File: config.mk
export PLATFORM = ihp-sg13g2
export DESIGN_NAME = pe_ws_db
export DESIGN_NICKNAME = d
export VERILOG_FILES = /design/src/rtl/pe_ws_db.sv
export SDC_FILE = /design/constraint.sdc
export NUM_CORES = 1
export LEC_CHECK = 0
export BUFFER_PORTS_ARGS = -buffer_cell sg13g2_buf_1
export CAP_MARGIN = 20
export CORE_MARGIN = 18
export CORE_UTILIZATION = 35
export CTS_CLUSTER_DIAMETER = 30
export CTS_CLUSTER_SIZE = 6
export DETAILED_ROUTE_END_ITERATION = 8
export PLACE_DENSITY = 0.52
export SYNTH_ARGS = -nofsm -noshare
export SYNTH_HDL_FRONTEND = slang
export SYNTH_SLANG_ARGS = --single-unit
File: constraint.sdc
create_clock -name clk -period 3.9 [get_ports clk]
set_input_delay 0.78 -clock clk [delete_from_list [all_inputs] [get_ports clk]]
set_output_delay 0.78 -clock clk [all_outputs]
set_load 0.02 [all_outputs]
File: src/rtl/pe_ws_db.sv
// pe_ws_db: weight-stationary MAC processing element with a double-buffered (shadow/active) weight.
// Define PE_PSUM_SAT_EN to saturate the accumulate; otherwise it wraps modulo 2^PSUM_W.
module pe_ws_db #(
  parameter int ACT_W  = 8,
  parameter int WGT_W  = 8,
  parameter int PSUM_W = 32,
  parameter int CNT_W  = 16
) (
  input  logic              clk,
  input  logic              rst_n,
  input  logic              w_load,
  input  logic [WGT_W-1:0]  w_in,
  input  logic              w_swap,
  input  logic [ACT_W-1:0]  act_in,
  input  logic              act_valid_in,
  input  logic [PSUM_W-1:0] psum_in,
  output logic [ACT_W-1:0]  act_out,
  output logic              act_valid_out,
  output logic [PSUM_W-1:0] psum_out,
  output logic              w_active_vld,
  output logic [CNT_W-1:0]  mac_cnt
);
  localparam int PW = ACT_W + WGT_W;
  typedef enum logic [1:0] {EMPTY, SH_ONLY, ACT, ACT_SH} state_t;
  state_t            r_state;
  logic [WGT_W-1:0]  r_wgt, r_sh;
  logic [ACT_W-1:0]  r_act;
  logic              r_vld;
  logic [PSUM_W-1:0] r_psum;
  logic [CNT_W-1:0]  r_cnt;
  logic              w_has_act, w_has_sh, w_swap_eff, w_mac, w_act_nxt, w_sh_nxt;
  logic [PW-1:0]     w_prod;
  logic [PSUM_W-1:0] w_acc;
  assign w_has_act  = (r_state == ACT) || (r_state == ACT_SH);
  assign w_has_sh   = (r_state == SH_ONLY) || (r_state == ACT_SH);
  assign w_swap_eff = w_swap && w_has_sh;
  assign w_mac      = act_valid_in && w_has_act;
  assign w_act_nxt  = w_has_act || w_swap_eff;
  assign w_sh_nxt   = w_load || (w_has_sh && !w_swap_eff);
  // Both operands sign-extended to the full product width, so the low PW bits are the signed product.
  assign w_prod = {{WGT_W{act_in[ACT_W-1]}}, act_in} * {{ACT_W{r_wgt[WGT_W-1]}}, r_wgt};
`ifdef PE_PSUM_SAT_EN
  logic [PSUM_W:0] w_sum;
  assign w_sum = {{(PSUM_W+1-PW){w_prod[PW-1]}}, w_prod} + {psum_in[PSUM_W-1], psum_in};
  assign w_acc = (w_sum[PSUM_W] == w_sum[PSUM_W-1]) ? w_sum[PSUM_W-1:0]
               : {w_sum[PSUM_W], {(PSUM_W-1){~w_sum[PSUM_W]}}};
`else
  assign w_acc = {{(PSUM_W-PW){w_prod[PW-1]}}, w_prod} + psum_in;
`endif
  always_ff @(posedge clk)
    if (!rst_n) begin
      r_state <= EMPTY;
      r_wgt   <= '0;
      r_sh    <= '0;
      r_act   <= '0;
      r_vld   <= 1'b0;
      r_psum  <= '0;
      r_cnt   <= '0;
    end else begin
      r_state <= w_act_nxt ? (w_sh_nxt ? ACT_SH : ACT) : (w_sh_nxt ? SH_ONLY : EMPTY);
      if (w_swap_eff) r_wgt <= r_sh;
      if (w_load) r_sh <= w_in;
      if (act_valid_in) r_act <= act_in;
      if (act_valid_in) r_psum <= w_has_act ? w_acc : psum_in;
      r_vld <= act_valid_in;
      if (w_swap_eff) r_cnt <= '0;
      else if (w_mac && r_cnt != '1) r_cnt <= r_cnt + CNT_W'(1);
    end
  assign act_out       = r_act;
  assign act_valid_out = r_vld;
  assign psum_out      = r_psum;
  assign w_active_vld  = w_has_act;
  assign mac_cnt       = r_cnt;
endmodule

File: ihp-sg13g2_excerpts/config.mk
# Excerpt of ihp-sg13g2/config.mk
# A value set with ?= is a default, which the design's own settings replace.
export DONT_USE_CELLS += \
sg13g2_lgcp_1 \
sg13g2_sighold \
sg13g2_slgcp_1 \
sg13g2_dfrbp_2
export IO_PLACER_V ?= Metal2
export IO_PLACER_H ?= Metal3
export CORE_MARGIN ?= 17.5
export PLACE_DENSITY ?= 0.65
export MIN_ROUTING_LAYER    ?= Metal2
export MAX_ROUTING_LAYER    ?= Metal5
File: ihp-sg13g2_excerpts/tech.lef
# Excerpt of ihp-sg13g2/lef/sg13g2_tech.lef
LAYER Metal1
  TYPE ROUTING ;
  DIRECTION HORIZONTAL ;
  PITCH 0.42 ;
  WIDTH 0.16 ;
END Metal1
LAYER Metal2
  TYPE ROUTING ;
  DIRECTION VERTICAL ;
  PITCH 0.48 ;
  WIDTH 0.20 ;
END Metal2
LAYER Metal3
  TYPE ROUTING ;
  DIRECTION HORIZONTAL ;
  PITCH 0.42 ;
  WIDTH 0.20 ;
END Metal3
LAYER Metal4
  TYPE ROUTING ;
  DIRECTION VERTICAL ;
  PITCH 0.48 ;
  WIDTH 0.20 ;
END Metal4
LAYER Metal5
  TYPE ROUTING ;
  DIRECTION HORIZONTAL ;
  PITCH 0.42 ;
  WIDTH 0.20 ;
END Metal5
# Excerpt of ihp-sg13g2/lef/sg13g2_stdcell.lef
SITE CoreSite
  CLASS CORE ;
  SIZE 0.48 BY 3.78 ;
END CoreSite
File: ihp-sg13g2_excerpts/setRC.tcl
# Excerpt of ihp-sg13g2/setRC.tcl
# kohm/um and pF/um, for estimates until the routed wires are extracted.
set_layer_rc -layer Metal2 -resistance 2.53519E-03 -capacitance 1.69121E-04
set_layer_rc -layer Metal3 -resistance 1.54329E-03 -capacitance 1.82832E-04
set_layer_rc -layer Metal4 -resistance 6.31424E-04 -capacitance 1.66454E-04
set_layer_rc -layer Metal5 -resistance 6.84051E-04 -capacitance 8.57431E-05
set_wire_rc -signal -resistance 2.07259E-03 -capacitance 1.73072E-04
set_wire_rc -clock -resistance 2.48603E-03 -capacitance 1.44812E-04
File: ihp-sg13g2_excerpts/cells.lib
/* Excerpt of the cell library that the flow read, with its values unchanged. Cells: for some kinds
   of gate, the type with the most instances after synthesis of run 1. It also covers part of the
   worst setup path after layout of run 1. Some of that path's arcs have their delay table, with
   only the index points near the path's slews and loads. Where several tables fit an arc's edges,
   the slowest sets its delay; tables that set no delay on this path are left out. Further tables
   are examples, with their first few index points only. Everything else is left out. */
/* ihp-sg13g2/lib/sg13g2_stdcell_typ_1p20V_25C.lib */
library (sg13g2_stdcell_typ_1p20V_25C) {
  delay_model : table_lookup;
  capacitive_load_unit (1,pf);
  leakage_power_unit : "1pW";
  time_unit : "1ns";
  voltage_unit : "1V";
  nom_temperature : 25;
  nom_voltage : 1.2;
  operating_conditions (sg13g2_stdcell_typ_1p20V_25C) {
    process : 1;
    temperature : 25;
    voltage : 1.2;
  }
  power_lut_template (POWER_7x7ds1) {
    variable_1 : input_transition_time;
    variable_2 : total_output_net_capacitance;
  }
  lu_table_template (TIMING_DELAY_7x7ds1) {
    variable_1 : input_net_transition;
    variable_2 : total_output_net_capacitance;
  }
  cell (sg13g2_a21oi_1) {
    area : 9.072;
    cell_leakage_power : 114.477;
    pin (Y) {
      direction : "output";
      function : "!((A1*A2)+B1)";
      max_capacitance : 0.3;
    }
    pin (A1) {
      direction : "input";
      capacitance : 0.00301392;
    }
    pin (A2) {
      direction : "input";
      capacitance : 0.00304949;
    }
    pin (B1) {
      direction : "input";
      capacitance : 0.00287829;
    }
  }
  cell (sg13g2_a221oi_1) {
    area : 14.5152;
    pin (Y) {
      direction : "output";
      function : "!((A1*A2)+(B1*B2)+C1)";
      max_capacitance : 0.3;
      timing () {
        related_pin : "B2";
        timing_sense : negative_unate;
        timing_type : combinational;
        when : "(A1 * !A2 * B1 * !C1)";
        cell_rise (TIMING_DELAY_7x7ds1) {
          index_1 ("0.0186, 0.0966, 0.174");
          index_2 ("0.001, 0.0234, 0.039");
          values ( \
            "0.107336, 0.3069, 0.444153", \
            "0.136267, 0.33759, 0.475176", \
            "0.157489, 0.364341, 0.502094" \
          );
        }
      }
    }
    pin (A1) {
      direction : "input";
      capacitance : 0.00296655;
    }
    pin (A2) {
      direction : "input";
      capacitance : 0.00300247;
    }
    pin (B1) {
      direction : "input";
      capacitance : 0.00292453;
    }
    pin (B2) {
      direction : "input";
      capacitance : 0.00302059;
    }
    pin (C1) {
      direction : "input";
      capacitance : 0.0028559;
    }
  }
  cell (sg13g2_buf_1) {
    area : 7.2576;
    pin (X) {
      direction : "output";
      function : "A";
      max_capacitance : 0.3;
      timing () {
        related_pin : "A";
        timing_sense : positive_unate;
        timing_type : combinational;
        cell_fall (TIMING_DELAY_7x7ds1) {
          index_1 ("0.0186, 0.0966");
          index_2 ("0.001, 0.0234");
          values ( \
            "0.0526983, 0.107891", \
            "0.0854813, 0.142136" \
          );
        }
      }
    }
    pin (A) {
      direction : "input";
      capacitance : 0.00226339;
    }
  }
  cell (sg13g2_nand2_1) {
    area : 7.2576;
    cell_leakage_power : 81.2456;
    pin (Y) {
      direction : "output";
      function : "!(A*B)";
      max_capacitance : 0.3;
      timing () {
        related_pin : "B";
        timing_sense : negative_unate;
        timing_type : combinational;
        cell_fall (TIMING_DELAY_7x7ds1) {
          index_1 ("0.0186, 0.0966");
          index_2 ("0.001, 0.0234");
          values ( \
            "0.0350609, 0.128175", \
            "0.0596944, 0.16506" \
          );
        }
      }
    }
    pin (A) {
      direction : "input";
      capacitance : 0.00288593;
    }
    pin (B) {
      direction : "input";
      capacitance : 0.00297812;
    }
  }
  cell (sg13g2_nor2_1) {
    area : 7.2576;
    cell_leakage_power : 82.9235;
    pin (Y) {
      direction : "output";
      function : "!(A+B)";
      max_capacitance : 0.3;
    }
    pin (A) {
      direction : "input";
      capacitance : 0.00304068;
    }
    pin (B) {
      direction : "input";
      capacitance : 0.00291906;
    }
  }
  cell (sg13g2_nor3_2) {
    area : 16.3296;
    pin (Y) {
      direction : "output";
      function : "!(A+B+C)";
      max_capacitance : 0.6;
      timing () {
        related_pin : "A";
        timing_sense : negative_unate;
        timing_type : combinational;
        cell_rise (TIMING_DELAY_7x7ds1) {
          index_1 ("0.0186, 0.0966");
          index_2 ("0.001, 0.0468");
          values ( \
            "0.0698204, 0.274513", \
            "0.0948904, 0.301871" \
          );
        }
      }
    }
    pin (A) {
      direction : "input";
      capacitance : 0.00575969;
    }
    pin (B) {
      direction : "input";
      capacitance : 0.0057518;
    }
    pin (C) {
      direction : "input";
      capacitance : 0.00557185;
    }
  }
  cell (sg13g2_o21ai_1) {
    area : 9.072;
    cell_leakage_power : 126.64;
    pin (Y) {
      direction : "output";
      function : "!((A1+A2)*B1)";
      max_capacitance : 0.3;
    }
    pin (A1) {
      direction : "input";
      capacitance : 0.00337155;
    }
    pin (A2) {
      direction : "input";
      capacitance : 0.0033406;
    }
    pin (B1) {
      direction : "input";
      capacitance : 0.00320963;
    }
  }
  cell (sg13g2_xnor2_1) {
    area : 14.5152;
    cell_leakage_power : 194.767;
    pin (Y) {
      direction : "output";
      function : "!(A^B)";
      max_capacitance : 0.3;
      internal_power () {
        related_pin : "B";
        rise_power (POWER_7x7ds1) {
          index_1 ("0.0186, 0.0966, 0.174");
          index_2 ("0.001, 0.0234");
          values ( \
            "0.00795466, 0.0079216", \
            "0.00761747, 0.00777512", \
            "0.00762305, 0.00778906" \
          );
        }
      }
    }
    pin (A) {
      direction : "input";
      capacitance : 0.00562179;
    }
    pin (B) {
      direction : "input";
      capacitance : 0.00508831;
    }
  }
}
The excerpt's cells in the synthesized netlist of run 1:

Instances and area
* nand2_1: count 179, area 1299.1 µm²
* xnor2_1: count 111, area 1611.2 µm²
* nor2_1: count 111, area 805.6 µm²
* o21ai_1: count 94, area 852.8 µm²
* a21oi_1: count 91, area 825.6 µm²
* buf_1: count 50, area 362.9 µm²
* a221oi_1: count 19, area 275.8 µm²
* nor3_2: count 4, area 65.3 µm²
* types not in the excerpt (27): count 534, area 8575.4 µm²
* all cells: count 1193, area 14673.6 µm²

Slew, load and delay along the final worst setup path of run 1:

Extracted parasitics: loads include the wires, and delays are computed at the effective capacitance, not at the whole load.

* path type: input to register
* input arrival: 0.7800 ns

Arc by arc
* buf_16: pins A to X, edges fall to fall, wire delay to the input 0.0002 ns, input transition 0.0003 ns, load capacitance 0.0302 pF, arc delay 0.0596 ns
* buf_16: pins A to X, edges fall to fall, wire delay to the input 0.0004 ns, input transition 0.0208 ns, load capacitance 0.0444 pF, arc delay 0.0717 ns
* buf_8: pins A to X, edges fall to fall, wire delay to the input 0.0006 ns, input transition 0.0239 ns, load capacitance 0.0470 pF, arc delay 0.0811 ns
* and2_1: pins A to X, edges fall to fall, wire delay to the input 0.0015 ns, input transition 0.0322 ns, load capacitance 0.0118 pF, arc delay 0.0892 ns
* o21ai_1: pins A1 to Y, edges fall to rise, wire delay to the input 0.0002 ns, input transition 0.0473 ns, load capacitance 0.0096 pF, arc delay 0.1384 ns
* buf_1: pins A to X, edges rise to rise, wire delay to the input 0.0001 ns, input transition 0.1282 ns, load capacitance 0.0047 pF, arc delay 0.1025 ns
* buf_1: pins A to X, edges rise to rise, wire delay to the input 0.0000 ns, input transition 0.0327 ns, load capacitance 0.0037 pF, arc delay 0.0637 ns
* a22oi_1: pins B1 to Y, edges rise to fall, wire delay to the input 0.0000 ns, input transition 0.0254 ns, load capacitance 0.0039 pF, arc delay 0.0536 ns
* a221oi_1: pins B2 to Y, edges fall to rise, wire delay to the input 0.0000 ns, input transition 0.0589 ns, load capacitance 0.0080 pF, arc delay 0.1844 ns
* buf_1: pins A to X, edges rise to rise, wire delay to the input 0.0001 ns, input transition 0.1639 ns, load capacitance 0.0079 pF, arc delay 0.1217 ns
* nand2_1: pins B to Y, edges rise to fall, wire delay to the input 0.0001 ns, input transition 0.0454 ns, load capacitance 0.0115 pF, arc delay 0.0890 ns
* a22oi_1: pins B2 to Y, edges fall to rise, wire delay to the input 0.0001 ns, input transition 0.0777 ns, load capacitance 0.0076 pF, arc delay 0.1104 ns
* (+7 left out)
* o21ai_1: pins A1 to Y, edges fall to rise, wire delay to the input 0.0007 ns, input transition 0.0628 ns, load capacitance 0.0087 pF, arc delay 0.1375 ns
* a221oi_1: pins A1 to Y, edges rise to fall, wire delay to the input 0.0001 ns, input transition 0.1191 ns, load capacitance 0.0053 pF, arc delay 0.1158 ns
* buf_2: pins A to X, edges fall to fall, wire delay to the input 0.0001 ns, input transition 0.0926 ns, load capacitance 0.0225 pF, arc delay 0.1246 ns
* nor3_2: pins A to Y, edges fall to rise, wire delay to the input 0.0004 ns, input transition 0.0476 ns, load capacitance 0.0150 pF, arc delay 0.1418 ns
* nor4_2: pins D to Y, edges rise to fall, wire delay to the input 0.0002 ns, input transition 0.1268 ns, load capacitance 0.0081 pF, arc delay 0.0652 ns
* buf_1: pins A to X, edges fall to fall, wire delay to the input 0.0001 ns, input transition 0.0486 ns, load capacitance 0.0077 pF, arc delay 0.0819 ns
* nor4_2: pins A to Y, edges fall to rise, wire delay to the input 0.0001 ns, input transition 0.0335 ns, load capacitance 0.0178 pF, arc delay 0.2165 ns
* buf_8: pins A to X, edges rise to rise, wire delay to the input 0.0004 ns, input transition 0.2043 ns, load capacitance 0.0393 pF, arc delay 0.1407 ns
* a22oi_1: pins A2 to Y, edges rise to fall, wire delay to the input 0.0008 ns, input transition 0.0398 ns, load capacitance 0.0078 pF, arc delay 0.0859 ns
* xnor2_1: pins B to Y, edges fall to rise, wire delay to the input 0.0001 ns, input transition 0.0818 ns, load capacitance 0.0079 pF, arc delay 0.1129 ns
* nand2_2: pins A to Y, edges rise to fall, wire delay to the input 0.0001 ns, input transition 0.1022 ns, load capacitance 0.0077 pF, arc delay 0.0674 ns
* a21oi_2: pins A1 to Y, edges fall to rise, wire delay to the input 0.0001 ns, input transition 0.0505 ns, load capacitance 0.0031 pF, arc delay 0.0591 ns

* arrival: 4.2019 ns
* data required time: 4.0697 ns
* slack: -0.1322 ns

==> results of run 1 <==
Yosys cell counts:
cell type and instances:
and4_1 2, nor4_1 11, nand2b_2 1, nand2b_1 37
buf_2 29, a22oi_1 34, a21o_1 17, tiehi 1
or3_1 7, buf_1 50, nor2b_1 22, nand2_1 179
nand2_2 4, o21ai_1 94, a221oi_1 19, a21oi_1 91
inv_1 40, and3_1 12, nor3_2 4, and2_1 35
buf_4 11, xor2_1 44, nand4_1 20, nand3b_1 13
nand3_1 39, or2_1 17, nor3_1 34, nor4_2 3
mux2_1 9, xnor2_1 111, or4_1 4, dfrbpq_1 75
nor2_1 111, a21oi_2 7, buf_8 6
sequential cells by signal (all words and copies together), names as in the netlist:
register,flops
act_out,8
act_valid_out,1
mac_cnt,16
psum_out,32
r_sh,8
r_state,2
r_wgt,8
how the worst min path moves through the flow:
stage,start,cells past startpoint,end,slack [ps]
after global routing,psum_out[9],2,psum_out[9],320
after CTS,act_out[2],2,act_out[2],300
after global placement,psum_out[28],2,psum_out[28],290
after detailed placement,act_out[2],2,act_out[2],300
after floorplan,r_sh[0],2,r_wgt[0],280
final,r_sh[1],2,r_wgt[1],300
power breakdown:
| part | internal, W | switching (W) |
|---|---|---|
| registers | 0.00108 | 0.0000123 |
| clock network | 0.000617 | 0.000277 |
| logic | 0.000152 | 0.000202 |
| total | 0.00185 | 0.000491 |
routing by layer:
metal | GRT usage (%) | vias up
Metal5 | 0 | -
Metal4 | 0 | 2
Metal3 | 13.8 | 129
Metal2 | 19.8 | 3989
Metal1 | - | 5108
metrics by stage:
| step | instances | instance area [um^2] |
|---|---|---|
| 6_report | 1744 | 19800 |
| 5_1_grt | 1744 | 19800 |
| 4_1_cts | 1731 | 19500 |
| 3_5_place_dp | 1631 | 17900 |
| 3_3_place_gp | 1631 | 17900 |
| 2_1_floorplan | 1267 | 15400 |
worst min-delay path, cell delays in order (launching register included):
cell and delay, ps:
dfrbpq_1 180, nand3_1 40, a21oi_1 50
logic make-up after synthesis:
group | count (synthesis) | share of synthesized area, %
AND/OR/NAND/NOR | 555 | 32.7
other | 1 | 0.0495
buffers and inverters | 136 | 7.80
multiplexers | 9 | 1.11
XOR/XNOR | 155 | 15.3
flip-flops | 75 | 25.0
AO/OA/AOI/OAI | 262 | 18.0
what timing repair did:
| item | in CTS | in global routing |
|---|---|---|
| gates resized for setup | 49 | 35 |
| endpoints found under the setup margin | 17 | 21 |
| pin swaps | 57 | 69 |
| setup buffers | 78 | 23 |
final cells by class:
| cell class | instances | area share (%) |
|---|---|---|
| clock inverter | 5 | 0.138 |
| multi-input combinational | 981 | 50.6 |
| tie | 75 | 2.75 |
| inverter | 40 | 1.11 |
| sequential | 75 | 18.6 |
| timing repair buffer | 551 | 23.1 |
| clock buffer | 17 | 3.79 |
==> results.txt, run 1 <==
pins over their fanout limit - 1
Initial DRC Count - 375
worst-case reg-to-reg path depth - 45
CTS Buffer Depth - 2
Rows - 53
Synth area leaders - dfrbpq_1 (25%), xnor2_1 (11%), nand2_1 (8.9%)
CTS tree - done
vias in the first global route - 9522
total detailed-routing wirelength - 35.7 mm
post-synth top area share - 25.0%
Die Span X - 241 um
Synth cell types - 35
DR WL/cell - 20.5 um
total power - 0.00234 W
drt drc - 0
worst hold margin - 299 ps
WP data required - 4070 ps
CP max FO - 8
Worst Tran Pin Value - 279 ps
buffers plus inverters on the worst setup path - 9
Final nets - 1794
dpl ws - -546 ps
setup violators final - 19
CTS clk-pin slew, worst paths - 30 ps
multi-input logic area - 10000 um^2
Vias/cell - 5.29
Startpoint Class - input pin
hold-fix buffer count after cts - 0
ratio of cells with drive above 1 in the final layout - 8.31%
WP data arrival - 4200 ps
clock sink count - 75
antenna viol nets, final - 0
average cell area after synthesis - 12.3 um^2
CP startpoint - act_in[2]
filler instances - 2616
most frequent cells in the layout - buf_1 (476), nand2_1 (168), xnor2_1 (111)
Placer Congestion - 0.503
Crit Path Class - in -> reg
Max-slew headroom - 88.9%
# diodes - 0
die area - 58000 um^2
Max VDD drop - 6.17 mV
Pre-Repair DR Iteration Count - 5
largest stage delay on the critical path - 220 ps
Cell Pwr Density - 118 nW/um^2
Mapped Cells - 1193
Synth area leader - dfrbpq_1
crit path to - psum_out[25]
wire length on Metal3 - 16.1 mm
fin crit share - 103%
CTS buffer count - 17
worst min-delay path class - reg -> reg
Area Growth Syn to Fin - 34.8%
setup TNS - -1860 ps
Metal4 routed WL - 662 um
yosys warns - 1
Ports - 111
n_taps - 0
Seq/Total Area, Yosys - 25.0%
clock skew - 5.36 ps
first-pass GRT wire length - 57.7 mm
pin count of the biggest net entering global routing - 17
vias - 9228
FF-to-FF End - psum_out[2]
H-tree depth - 4
Initial Util - 35.8%
gr usage total - 8.26%
DP Wirelength - 28.8 mm
root buffer cell - buf_8
Tmin final - 4030 ps
R2R Setup Slk - 0 ps
Die Span Y - 241 um
CP Depth - 31
clock latency on the worst-skew pair - 300 ps
worst reg2reg startpoint - r_wgt[0]
GRT overflow - 0
Max Fclk - 0.248 GHz
worst setup margin - -132 ps
Seq. cell area - 3670 um^2
Leak - 1400 nW
crit path capture type - flip-flop
most common cell after layout, fill and taps aside - buf_1
status - complete, but fails checks
Max Used Layer - Metal5
total core area - 41000 um^2
RSZ-0062 raised after global routing - yes
delay-heaviest family, CP - compound AO/OA/AOI/OAI gates
Final Max Slew Viols - 0
Port Buffers - 110
wl on Metal2 - 18.9 mm
synthesis-stage register bit count - 75
violated checks - max-fanout violations, negative setup slack
Max-Cap Viols - 0
Final Hold Vio Count - 0
initial antenna violation count - 0
Final Util - 48.3%
CP max-delay cell - nor4_2
Syn Std Cell Area - 14700 um^2
(Power assumes the default switching activity.)
==> run 2: changes to the inputs <==
Settings changed: PLACE_DENSITY 0.52 to 0.5.
Clock period 3.9 ns to 5.03 ns, I/O delays scaled along.
==> run 2 against run 1 <==
Effect of this change:
- the flow finishes with violations (max-fanout violations)
- global-route usage is 0.64 points lower
- count of clock-buffer cells in the layout stayed put
- sequential power is 22% lower
- non-clock buffer count is 326 lower
- final area is 15% lower
- die area stayed put
- sequential cell count stayed put
- critical path type unchanged
- critical endpoint unchanged
- largest power group unchanged
==> results.txt, run 2 (same netlist as run 1, synthesis figures left out) <==
Final Util - 40.8%
Leak - 1550 nW
n_taps - 0
Vias/cell - 5.77
most common cell after layout, fill and taps aside - buf_1
clock latency on the worst-skew pair - 300 ps
gr usage total - 7.62%
Tmin final - 4610 ps
setup TNS - 0 ps
ratio of cells with drive above 1 in the final layout - 3.39%
Cell Pwr Density - 105 nW/um^2
DP Wirelength - 27.5 mm
fin crit share - 91.7%
Rows - 53
vias - 8180
worst-case reg-to-reg path depth - 25
initial antenna violation count - 0
DR WL/cell - 23.1 um
clock sink count - 75
CTS tree - done
most frequent cells in the layout - buf_1 (215), nand2_1 (178), xnor2_1 (111), nor2_1 (111), o21ai_1 (94)
CTS clk-pin slew, worst paths - 30 ps
Final Max Slew Viols - 0
Final nets - 1468
Initial Util - 35.8%
hold path cells - 2
WP data arrival - 4790 ps
total detailed-routing wirelength - 32.7 mm
Initial DRC Count - 289
Min-Delay Endpoint - r_wgt[1]
pins over their fanout limit - 1
Final Hold Vio Count - 0
setup violators final - 0
CTS Buffer Depth - 2
max FFs per register - 32
vias in the first global route - 8571
Max-slew headroom - 83.4%
Placed Area - 15900 um^2
Placer Congestion - 0.502
Crit Path Class - in -> reg
filler instances - 2754
Die Span X - 241 um
total core area - 41000 um^2
WP data required - 5200 ps
antenna viol nets, final - 0
H-tree depth - 4
FF-to-FF End - psum_out[25]
worst setup margin - 416 ps
first-pass GRT wire length - 52.8 mm
hold path start - r_sh[1]
Max VDD drop - 4.58 mV
Pre-Repair DR Iteration Count - 4
die area - 58000 um^2
worst reg2reg startpoint - r_wgt[2]
# diodes - 0
status - complete, but fails checks
Area Growth Syn to Fin - 14.0%
root buffer cell - buf_8
clock skew - 8.97 ps
CTS buffer count - 17
drt drc - 0
Ports - 111
dpl ws - -66.6 ps
Startpoint Class - input pin
R2R Setup Slk - 810 ps
Port Buffers - 110
crit path capture type - flip-flop
Max-Cap Viols - 0
Die Span Y - 241 um
fin area - 16700 um^2
pin count of the biggest net entering global routing - 17
CP max FO - 8
Max Fclk - 0.217 GHz
Worst Tran Pin Value - 416 ps
worst min-delay path class - reg -> reg
GRT overflow - 0
violated checks - max-fanout violations
total power - 0.00176 W
-- run 2: power by group --
part | internal, W | total (W) | switching, W
logic | 0.0000808 | 0.000223 | 0.000142
registers | 0.000836 | 0.000845 | 0.00000902
clock network | 0.000479 | 0.000693 | 0.000213
-- run 2: worst max-delay path by stage --
stage | depth (start not counted) | end | start | slack, ps
global placement | 27 | psum_out[24] | act_in[5] | -40
global route | 28 | psum_out[28] | act_in[5] | -10
detailed placement | 27 | psum_out[24] | act_in[5] | -70
finish | 25 | psum_out[25] | act_in[2] | 420
floorplan | 26 | psum_out[21] | act_in[3] | 660
CTS | 27 | psum_out[25] | act_in[5] | 240
-- run 2: through the flow --
step / hold slack, ps / instances
2_1_floorplan: 278 / 1267
3_3_place_gp: 287 / 1386
3_5_place_dp: 287 / 1386
4_1_cts: 295 / 1408
5_1_grt: 316 / 1418
6_report: 295 / 1418
-- run 2: what timing repair did --
item                                    in CTS  in global routing
resized for setup                            0                  4
setup buffers                                0                 10
hold buffers                                 0                  0
endpoints found under the setup margin       0                 17
-- run 2: worst max-delay path: stages --
cell and delay (ps):
buf_1 90, buf_1 190, nand4_1 230, xnor2_1 140, xnor2_1 120, xnor2_1 180, o21ai_1 170, o21ai_1 180
nor2b_1 180, o21ai_1 180, o21ai_1 230, xnor2_1 210, nand2_1 90, a21o_1 160, o21ai_1 160, a221oi_1 120
buf_2 120, nor3_2 150, nor4_2 90, or3_2 260, buf_1 150, a22oi_1 110, xnor2_1 120, nand2_2 70
a21oi_2 70
-- run 2: layout make-up --
class / count / area, um^2 / share of cell area, %
clock buffers: 17 / 749 / 4.48
clock inverters: 5 / 27.2 / 0.163
inverters: 40 / 218 / 1.30
multi-input cells: 981 / 9850 / 58.9
flip-flops and latches: 75 / 3670 / 22.0
tie cells: 75 / 544 / 3.25
repair buffers: 225 / 1670 / 9.95
-- run 2: metal layers --
| metal | vias up | wire length, um | GRT usage (%) |
|---|---|---|---|
| Metal1 | 4447 | - | - |
| Metal2 | 3661 | 16800 | 17.8 |
| Metal3 | 72 | 15400 | 13.1 |
| Metal4 | 0 | 495 | 0.0753 |
| Metal5 | - | 0 | 0 |
==> run 3: changes to the inputs <==
Settings changed: CORE_UTILIZATION 35 to 45, PLACE_DENSITY 0.5 to 0.62.
==> run 3 against run 2 <==
Effect of this change:
- the flow still finishes with violations (max-fanout violations)
- combinational power barely moved
- non-clock buffer count unchanged
- critical path depth rose by 1
- wire length down 2.5%
- register-to-register slack barely moved
- sequential power barely moved
- total power fell by 0.40%
- critical path type unchanged
- critical endpoint is now psum_out[29]
- highest routed layer unchanged
==> results.txt, run 3 (same netlist as run 1, synthesis figures left out) <==
total detailed-routing wirelength - 31.9 mm
Port Buffers - 110
die area - 46900 um^2
pins over their fanout limit - 1
setup TNS - 0 ps
RSZ-0062 raised after global routing - no
Max-slew headroom - 85.4%
Leak - 1010 nW
initial antenna violation count - 0
most frequent cells in the layout - buf_1 (219), nand2_1 (179), xnor2_1 (111), nor2_1 (111), o21ai_1 (94)
ratio of cells with drive above 1 in the final layout - 2.96%
gr usage total - 8.92%
Max VDD drop - 7.27 mV
Initial DRC Count - 402
Startpoint Class - input pin
total core area - 32000 um^2
CTS Buffer Depth - 2
violated checks - max-fanout violations
drt drc - 0
Placer Congestion - 0.530
H-tree depth - 4
CTS tree - done
most common cell after layout, fill and taps aside - buf_1
hold path cells - 2
CTS clk-pin slew, worst paths - 30 ps
Tmin final - 4630 ps
# diodes - 0
DR WL/cell - 22.5 um
WP data arrival - 4790 ps
WP data required - 5200 ps
clock skew - 8.89 ps
root buffer cell - buf_8
total power - 0.00175 W
vias - 8226
FF-to-FF End - psum_out[29]
vias in the first global route - 8272
Max-Cap Viols - 0
fin crit share - 92.0%
clock sink count - 75
Cell Pwr Density - 105 nW/um^2
Max Fclk - 0.216 GHz
Crit Path Class - in -> reg
antenna viol nets, final - 0
Ports - 111
post-CTS sizing - 0
setup violators final - 0
Die Span Y - 217 um
Die Span X - 217 um
hold path start - r_sh[7]
Initial Util - 45.9%
R2R Setup Slk - 820 ps
Vias/cell - 5.80
Final nets - 1468
Area Growth Syn to Fin - 13.9%
first-pass GRT wire length - 51.0 mm
worst reg2reg startpoint - r_wgt[2]
clock latency on the worst-skew pair - 300 ps
DP Wirelength - 26.2 mm
worst-case reg-to-reg path depth - 26
Final Max Slew Viols - 0
CTS buffer count - 17
Worst Tran Pin Value - 366 ps
Min-Delay Endpoint - r_wgt[7]
crit path capture type - flip-flop
GRT overflow - 0
Rows - 47
worst min-delay path class - reg -> reg
n_taps - 0
Pre-Repair DR Iteration Count - 5
max FFs per register - 32
Final Hold Vio Count - 0
pin count of the biggest net entering global routing - 17
CP max FO - 8
status - complete, but fails checks
## run 3: report_power, final
part / internal (W) / switching (W) / total (W)
combinational: 0.0000799 / 0.000142 / 0.000222
clock: 0.000478 / 0.000207 / 0.000686
sequential: 0.000836 / 0.0000100 / 0.000846
## run 3: per-layer routing
metal	wire, um	share of wire (%)	track usage [%]
Metal4	584	1.8	0
Metal3	14700	46	15.0
Metal5	0	0	0
Metal2	16600	52	21.4
## run 3: how the worst max path moves through the flow
| stage | slack, ps | endpoint | start | cells after the start |
|---|---|---|---|---|
| floorplan | 660 | psum_out[21] | act_in[3] | 26 |
| global placement | 120 | psum_out[28] | act_in[3] | 24 |
| detailed placement | 60 | psum_out[19] | act_in[3] | 25 |
| CTS | 350 | psum_out[19] | act_in[3] | 25 |
| global route | 20 | psum_out[29] | act_in[6] | 26 |
| finish | 400 | psum_out[29] | act_in[6] | 26 |
## run 3: critical path, stage by stage
cell	delay (ps)
buf_1	140
buf_1	210
nand2_1	100
xnor2_1	120
xnor2_1	180
xnor2_1	140
xnor2_1	240
o21ai_1	130
a221oi_1	200
xor2_1	200
inv_1	110
a221oi_1	190
o21ai_1	110
buf_1	110
o21ai_1	170
xnor2_1	220
or2_1	130
nand3_1	100
nor3_2	80
o21ai_1	110
or3_1	240
buf_1	160
a22oi_1	120
xnor2_1	110
nand2_1	80
a21oi_2	70
## run 3: final cells by class
cell class | instances | area, um^2
Clock inverter | 5 | 27.2
Fill cell | 1963 | 15300
Inverter | 40 | 218
Tie cell | 75 | 544
Timing Repair Buffer | 225 | 1660
Multi-Input combinational cell | 981 | 9850
Sequential cell | 75 | 3670
Clock buffer | 17 | 749
## run 3: what timing repair did
item | 4_1_cts | 5_1_grt
hold buffers | 0 | 0
setup buffers | 0 | 6
setup endpoints to repair | 0 | 13
## run 3: stage by stage
| step | hold slack (ps) | worst slack (ps) | util [%] | cell area [um^2] | instances |
|---|---|---|---|---|---|
| 3_3_place_gp | 287 | 123 | 49.7 | 15900 | 1390 |
| 3_5_place_dp | 295 | 55.9 | 49.7 | 15900 | 1390 |
| 5_1_grt | 319 | 16.8 | 52.3 | 16700 | 1418 |
| 4_1_cts | 301 | 348 | 52.1 | 16700 | 1412 |
| 6_report | 299 | 403 | 52.3 | 16700 | 1418 |
| 2_1_floorplan | 278 | 656 | - | 15200 | 1267 |
